<file path="config.mk">
export PLATFORM = ihp-sg13g2
export DESIGN_NAME = fetch_unit_flat
export DESIGN_NICKNAME = d
export VERILOG_FILES = /design/src/rtl/fetch_unit_pkg.sv /design/src/rtl/fetch_unit_if.sv /design/src/rtl/fetch_unit_npc.sv /design/src/rtl/fetch_unit.sv /design/src/flat_wrapper.sv
export SDC_FILE = /design/constraint.sdc
export NUM_CORES = 1
export LEC_CHECK = 0
export CAP_MARGIN = 20
export CORE_MARGIN = 18
export CORE_UTILIZATION = 65
export CTS_BUF_LIST = sg13g2_buf_8
export DETAILED_ROUTE_END_ITERATION = 7
export DONT_BUFFER_PORTS = 1
export PLACE_DENSITY = 0.81
export SETUP_SLACK_MARGIN = 0.4
export SLEW_MARGIN = 40
export SYNTH_ARGS = -nofsm -noshare
export SYNTH_HDL_FRONTEND = slang
export SYNTH_HIERARCHICAL = 1
export SYNTH_SLANG_ARGS = --single-unit
</file>
<file path="constraint.sdc">
create_clock -name clk -period 3.4 [get_ports clk]
set_input_delay 0.34 -clock clk [delete_from_list [all_inputs] [get_ports clk]]
set_output_delay 0.34 -clock clk [all_outputs]
set_load 0.02 [all_outputs]
</file>
<file path="src/rtl/fetch_unit_pkg.sv">
// Shared types for the instruction-fetch stage: next-PC source encodings,
// fetch FSM states and the reset PC.
package fetch_unit_pkg;

  typedef enum logic [1:0] {
    S_NONE  = 2'b00,
    S_BEQ   = 2'b01,
    S_J_JAL = 2'b10,
    S_JR    = 2'b11
  } pc_src_t;

  typedef enum logic {
    FS_IDLE = 1'b0,
    FS_WAIT = 1'b1
  } fetch_state_t;

  localparam logic [31:0] RESET_PC_DEFAULT = 32'h0000_3000;

  function automatic logic [31:0] word_align(input logic [31:0] a);
    return {a[31:2], 2'b00};
  endfunction

endpackage

</file>
<file path="src/rtl/fetch_unit_if.sv">
// Instruction-memory request/response bundle between the fetch stage (master)
// and the instruction memory (slave).
interface fetch_unit_if;
  // imem_req is held high from request until the cycle imem_ready is high;
  // imem_addr is stable throughout, and imem_rdata is taken only on the edge
  // where imem_req and imem_ready are both high.
  logic        imem_req;
  logic [31:0] imem_addr;
  logic        imem_ready;
  logic [31:0] imem_rdata;

  modport master (
    output imem_req,
    output imem_addr,
    input  imem_ready,
    input  imem_rdata
  );

  modport slave (
    input  imem_req,
    input  imem_addr,
    output imem_ready,
    output imem_rdata
  );
endinterface

</file>
<file path="src/rtl/fetch_unit_npc.sv">
// Combinational next-PC mux. Only the low 26 IR bits (branch offset / jump
// target field) are consumed, so only those are passed in.
module fetch_unit_npc
  import fetch_unit_pkg::*;
(
  input  logic [31:0] pc,
  input  logic [25:0] ir,
  input  logic [1:0]  s,
  input  logic        zero,
  input  logic [31:0] rs_data,
  output logic [31:0] next_pc,
  output logic        misalign
);

  logic [31:0] pc_plus4;
  logic [31:0] br_offset;

  assign pc_plus4  = pc + 32'd4;
  assign br_offset = {{14{ir[15]}}, ir[15:0], 2'b00};

  always_comb begin
    next_pc  = pc_plus4;
    misalign = 1'b0;
    case (s)
      S_NONE:  next_pc = pc_plus4;
      S_BEQ:   next_pc = zero ? (pc_plus4 + br_offset) : pc_plus4;
      S_J_JAL: next_pc = {pc_plus4[31:28], ir[25:0], 2'b00};
      S_JR: begin
        next_pc  = word_align(rs_data);
        misalign = (rs_data[1:0] != 2'b00);
      end
      default: next_pc = pc_plus4;
    endcase
  end

endmodule

</file>
<file path="src/rtl/fetch_unit.sv">
// Instruction-fetch stage: PC and IR registers, next-PC update and a two-state
// fetch FSM driving the instruction-memory handshake.
module fetch_unit
  import fetch_unit_pkg::*;
#(
  parameter logic [31:0] RESET_PC = RESET_PC_DEFAULT
) (
  input  logic          clk,
  input  logic          rst,
  input  logic          pc_write,
  input  logic          ir_write,
  input  logic [1:0]    s,
  input  logic          zero,
  input  logic [31:0]   rs_data,
  fetch_unit_if.master  imem,
  output logic [31:0]   ir,
  output logic [5:0]    op,
  output logic [5:0]    funct,
  output logic [31:0]   pc,
  output logic [31:0]   pc_plus4,
  output logic          fetch_busy,
  output logic          addr_err,
  output fetch_state_t  fsm_state
);

  fetch_state_t state_q, state_d;
  logic [31:0]  next_pc;
  logic         misalign;
  logic [31:0]  addr_q;
  logic         fetch_start;
  logic         fetch_done;

  fetch_unit_npc u_npc (
    .pc       (pc),
    .ir       (ir[25:0]),
    .s        (s),
    .zero     (zero),
    .rs_data  (rs_data),
    .next_pc  (next_pc),
    .misalign (misalign)
  );

  always_ff @(posedge clk or posedge rst) begin
    if (rst) state_q <= FS_IDLE;
    else     state_q <= state_d;
  end

  // ir_write during WAIT is a protocol violation and is simply dropped.
  always_comb begin
    state_d     = state_q;
    fetch_start = 1'b0;
    fetch_done  = 1'b0;
    case (state_q)
      FS_IDLE: begin
        if (ir_write) begin
          fetch_start = 1'b1;
          state_d     = FS_WAIT;
        end
      end
      FS_WAIT: begin
        if (imem.imem_ready) begin
          fetch_done = 1'b1;
          state_d    = FS_IDLE;
        end
      end
      default: state_d = FS_IDLE;
    endcase
  end

  // Fetch address captures the pre-update PC, so a same-edge pc_write is safe.
  always_ff @(posedge clk or posedge rst) begin
    if (rst) begin
      pc       <= RESET_PC;
      ir       <= 32'h0;
      addr_q   <= RESET_PC;
      addr_err <= 1'b0;
    end else begin
      if (pc_write) pc <= next_pc;
      if (pc_write && misalign) addr_err <= 1'b1;
      if (fetch_start) addr_q <= word_align(pc);
      if (fetch_done) ir <= imem.imem_rdata;
    end
  end

  assign imem.imem_req  = (state_q == FS_WAIT);
  assign imem.imem_addr = addr_q;
  assign fetch_busy     = (state_q == FS_WAIT);
  assign fsm_state      = state_q;
  assign pc_plus4       = pc + 32'd4;
  assign op             = ir[31:26];
  assign funct          = ir[5:0];

endmodule
</file>
<file path="src/flat_wrapper.sv">
// flat-port wrapper written by rule: the top's interface ports become plain ports
module fetch_unit_flat import fetch_unit_pkg::*;
#(
  parameter logic [31:0] RESET_PC = RESET_PC_DEFAULT
)
  (clk, rst, pc_write, ir_write, s, zero, rs_data, ir, op, funct, pc, pc_plus4, fetch_busy, addr_err, fsm_state, imem_imem_req, imem_imem_addr, imem_imem_ready, imem_imem_rdata);
  fetch_unit_if imem_i ();
  input  logic clk;
  input  logic rst;
  input  logic pc_write;
  input  logic ir_write;
  input  logic [1:0] s;
  input  logic zero;
  input  logic [31:0] rs_data;
  output logic [31:0] ir;
  output logic [5:0] op;
  output logic [5:0] funct;
  output logic [31:0] pc;
  output logic [31:0] pc_plus4;
  output logic fetch_busy;
  output logic addr_err;
  output fetch_state_t fsm_state;
  output wire logic [$bits(imem_i.imem_req)-1:0] imem_imem_req;
  output wire logic [$bits(imem_i.imem_addr)-1:0] imem_imem_addr;
  input wire logic [$bits(imem_i.imem_ready)-1:0] imem_imem_ready;
  input wire logic [$bits(imem_i.imem_rdata)-1:0] imem_imem_rdata;
  assign imem_imem_req = imem_i.imem_req;
  assign imem_imem_addr = imem_i.imem_addr;
  assign imem_i.imem_ready = imem_imem_ready;
  assign imem_i.imem_rdata = imem_imem_rdata;
  fetch_unit #(.RESET_PC(RESET_PC)) u_core (.clk(clk), .rst(rst), .pc_write(pc_write), .ir_write(ir_write), .s(s), .zero(zero), .rs_data(rs_data), .imem(imem_i), .ir(ir), .op(op), .funct(funct), .pc(pc), .pc_plus4(pc_plus4), .fetch_busy(fetch_busy), .addr_err(addr_err), .fsm_state(fsm_state));
endmodule
</file>
==> results.json <==
{
  "outcome": "complete, but fails checks",
  "failed_checks": "max-fanout violations",
  "grt_max_degree": 50,
  "tightestPinTransition_ps": 325.3,
  "tns_ps": 0,
  "grt-ovfl-total": 0,
  "cp_data_required_time_ps": 3510,
  "n_antenna_cell": 0,
  "dieArea_um2": 32270,
  "grt_pass1_vias": 6376,
  "yosysSeqAreaShare_pct": 35.07,
  "fanout_violations": 1,
  "clock-sinks": 96,
  "die_y_um": 179.6,
  "fp.dieW_um": 179.6,
  "gp_congestion": 0.5849,
  "vias_per_cell": 7.356,
  "clockBufferDepth": 2,
  "track_usage_pct": 12.40,
  "path_buf_inv": 4,
  "leakage_nw": 464.1,
  "setup_viol": 0,
  "drv_cap": 0,
  "netlist_instances": 900,
  "utilization_pct": 68.98,
  "crit_type": "flip-flop to flip-flop",
  "area.growth.synth_to_final_pct": 2.895,
  "powerDensity_nw_per_um2": 335.7,
  "cp_top_family": "compound AO/OA/AOI/OAI gates",
  "critPathMaxStageDelay_ps": 310,
  "syn_area_um2": 13410,
  "first_pass_iters": 5,
  "cp_slowest_cell": "dfrbpq_1",
  "rrSetupSlack_ps": 510,
  "cts.htree.levels": 4,
  "vdd_ir_drop_max_mv": 3.778,
  "worstSetupStartpointType": "flip-flop",
  "crit_chain": "buf_1, nand4_1, buf_4, or3_1, and2_1, a221oi_1, a221oi_1, a221oi_1, buf_2, a221oi_1, buf_4, nor4_2, a21oi_1, a21o_1, or4_1, mux2_1",
  "end_kind": "flip-flop",
  "clkLatencyLatePin_ps": 230,
  "grt_pass1_wl_um": 45820,
  "drt_iter0_drc": 556,
  "ant_nets": 0,
  "rsz0062_at_grt": "false",
  "fill_cells": 956,
  "dp_hpwl_um": 24460,
  "p_total_mw": 4.633,
  "post-route-period-util_pct": 85.02,
  "drive_gt1_share_pct": 3.676,
  "nWellTaps": 0,
  "fin_worst_skew_ps": 6.042,
  "hold_ws_ps": 192.9,
  "vias": 6804,
  "nNetsFinal": 999,
  "yosysWarnings": 5,
  "antenna_found_initial": 0,
  "port_buffers": 0,
  "crit_top_cell": "a221oi_1",
  "wl_um": 30860,
  "synth_cell_types": 34,
  "cts_tree": "done",
  "initial_utilization_pct": 67.04,
  "ys_seq_elements": 96,
  "slew_headroom_pct": 87.03,
  "wl_per_cell_um": 33.36,
  "core-area_um2": 20010,
  "clkSlewWorstSetupHoldPaths_ps": 30,
  "cts_buffers": 17,
  "drv_slew": 0,
  "worstPathArrival_ps": 3000,
  "io_pins": 216,
  "hold_path_class": "input pin to flip-flop",
  "drc": 0,
  "crit_fanout": 7,
  "period_minus_slack_ps": 2891,
  "avgSynthCellArea_um2": 14.90,
  "max_freq_ghz": 0.3459,
  "cts-root-buf": "buf_8",
  "hold_viol": 0,
  "num_rows": 37
}
[metal layers]
metal	share of wire, %	GRT usage [%]	wire [um]	vias to the layer above
Metal5	0.14	0	44	-
Metal4	5.5	0.2097	1702	4
Metal3	50	22.06	15550	360
Metal2	44	27.89	13560	3195
Metal1	-	-	-	3245
[cell usage after synthesis, drive strengths merged]
| library cell | count | area [um^2] |
|---|---|---|
| or3 | 10 | 127.0 |
| a221oi | 15 | 217.7 |
| dfrbpq | 96 | 4703 |
| nor2 | 41 | 301.2 |
| or2 | 8 | 72.58 |
| and3 | 10 | 127.0 |
| nand4 | 26 | 283.0 |
| xnor2 | 56 | 812.9 |
| nand2b | 11 | 99.79 |
| a22oi | 18 | 195.3 |
| a21oi | 40 | 362.9 |
| o21ai | 76 | 689.5 |
| a21o | 5 | 63.50 |
| nand3 | 27 | 244.9 |
| nor4 | 20 | 250.4 |
| or4 | 4 | 58.06 |
| tielo | 1 | 7.258 |
| buf | 93 | 791.1 |
| and2 | 25 | 226.8 |
| nand2 | 102 | 743.9 |
| nand3b | 4 | 50.80 |
| mux2 | 102 | 1851 |
| and4 | 12 | 174.2 |
| nor3 | 18 | 177.8 |
| xor2 | 34 | 493.5 |
| nor2b | 10 | 90.72 |
| inv | 36 | 196.0 |
[worst register-to-register path, stage by stage (launching register included)]
cell      delay (ps)
dfrbpq_1         310
buf_1            200
nand4_1          150
buf_4            120
or3_1            160
and2_1           130
a221oi_1         230
a221oi_1         130
a221oi_1         170
buf_2            140
a221oi_1          80
buf_4            120
nor4_2           220
a21oi_1          120
a21o_1           150
or4_1            210
mux2_1           130
[area by class of cell]
cell class,instances,area (um^2),share of cell area [%]
inverter,36,196.0,1.420
clock buffer,17,401.0,2.906
tie,2,14.52,0.1052
multi-input combinational,674,7731,56.02
timing repair buffer,100,754.8,5.469
sequential,96,4703,34.08
[where the power goes]
group          internal, mW  switching (mW)
Sequential             1.97           0.422
Combinational         0.648           0.945
Clock                 0.364           0.280
[cell usage in the layout (no fill, tap or decap), drive strengths merged]
| cell | n |
|---|---|
| mux2 | 102 |
| xor2 | 34 |
| nand4 | 26 |
| a21o | 5 |
| dfrbpq | 96 |
| and3 | 10 |
| nand2 | 102 |
| a22oi | 18 |
| xnor2 | 56 |
| and4 | 12 |
| and2 | 25 |
| tielo | 2 |
| or4 | 4 |
| or2 | 8 |
| nor3 | 18 |
| nand3 | 27 |
| a221oi | 15 |
| buf | 117 |
| nor4 | 20 |
| nor2b | 10 |
| inv | 36 |
| o21ai | 76 |
| nor2 | 41 |
| or3 | 10 |
| a21oi | 40 |
| nand3b | 4 |
| nand2b | 11 |
[logic make-up (layout without fill, tap and decap cells)]
kind of cell / count (synthesis) / in the layout / synth area share, %
AO/OA/AOI/OAI: 154 / 154 / 11.40
XOR/XNOR: 90 / 90 / 9.741
buffers and inverters: 129 / 153 / 7.360
flip-flops: 96 / 96 / 35.07
multiplexers: 102 / 102 / 13.80
other: 1 / 2 / 0.05412
AND/OR/NAND/NOR: 328 / 328 / 22.58
[state kept, by name, indices dropped and copies added (netlist names)]
name / flops
u_core/pc: 32
u_core/fetch_busy: 1
u_core/ir: 32
u_core/addr_err: 1
u_core/imem.imem_addr: 30
[metrics by stage]
| stage | worst slack (ps) | cells | instance area, um^2 |
|---|---|---|---|
| 3_3_place_gp | 397.8 | 894 | 13250 |
| 5_1_grt | 392.6 | 925 | 13800 |
| 6_report | 509.3 | 925 | 13800 |
| 2_1_floorplan | 872.4 | 901 | 13420 |
| 4_1_cts | 405.6 | 913 | 13680 |
| 3_5_place_dp | 296.8 | 894 | 13250 |
[path summary, 6_finish.rpt]
path / from / end / cells past startpoint
setup reg to reg: u_core/pc[6]$_DFFE_PP0P_ / u_core/pc[25]$_DFFE_PP0P_ / 16
max in group asynchronous: rst / u_core/ir[23]$_DFFE_PP0P_ / 4
min in group asynchronous: rst / u_core/pc[11]$_DFFE_PP0P_ / 2
setup / recovery: u_core/pc[6]$_DFFE_PP0P_ / u_core/pc[25]$_DFFE_PP0P_ / 16
hold / removal: pc_write / u_core/pc[13]$_DFFE_PP1P_ / 1
hold reg to reg: u_core/imem.imem_addr[13]$_DFFE_PP1P_ / u_core/imem.imem_addr[13]$_DFFE_PP1P_ / 2
[timing repair]
item                                    CTS  global route
resized for setup                         0             5
endpoints found under the setup margin   10            14
pin swaps                                 2             4
setup buffers                             2            12
hold buffers                              0             0
(Power assumes the default switching activity.)
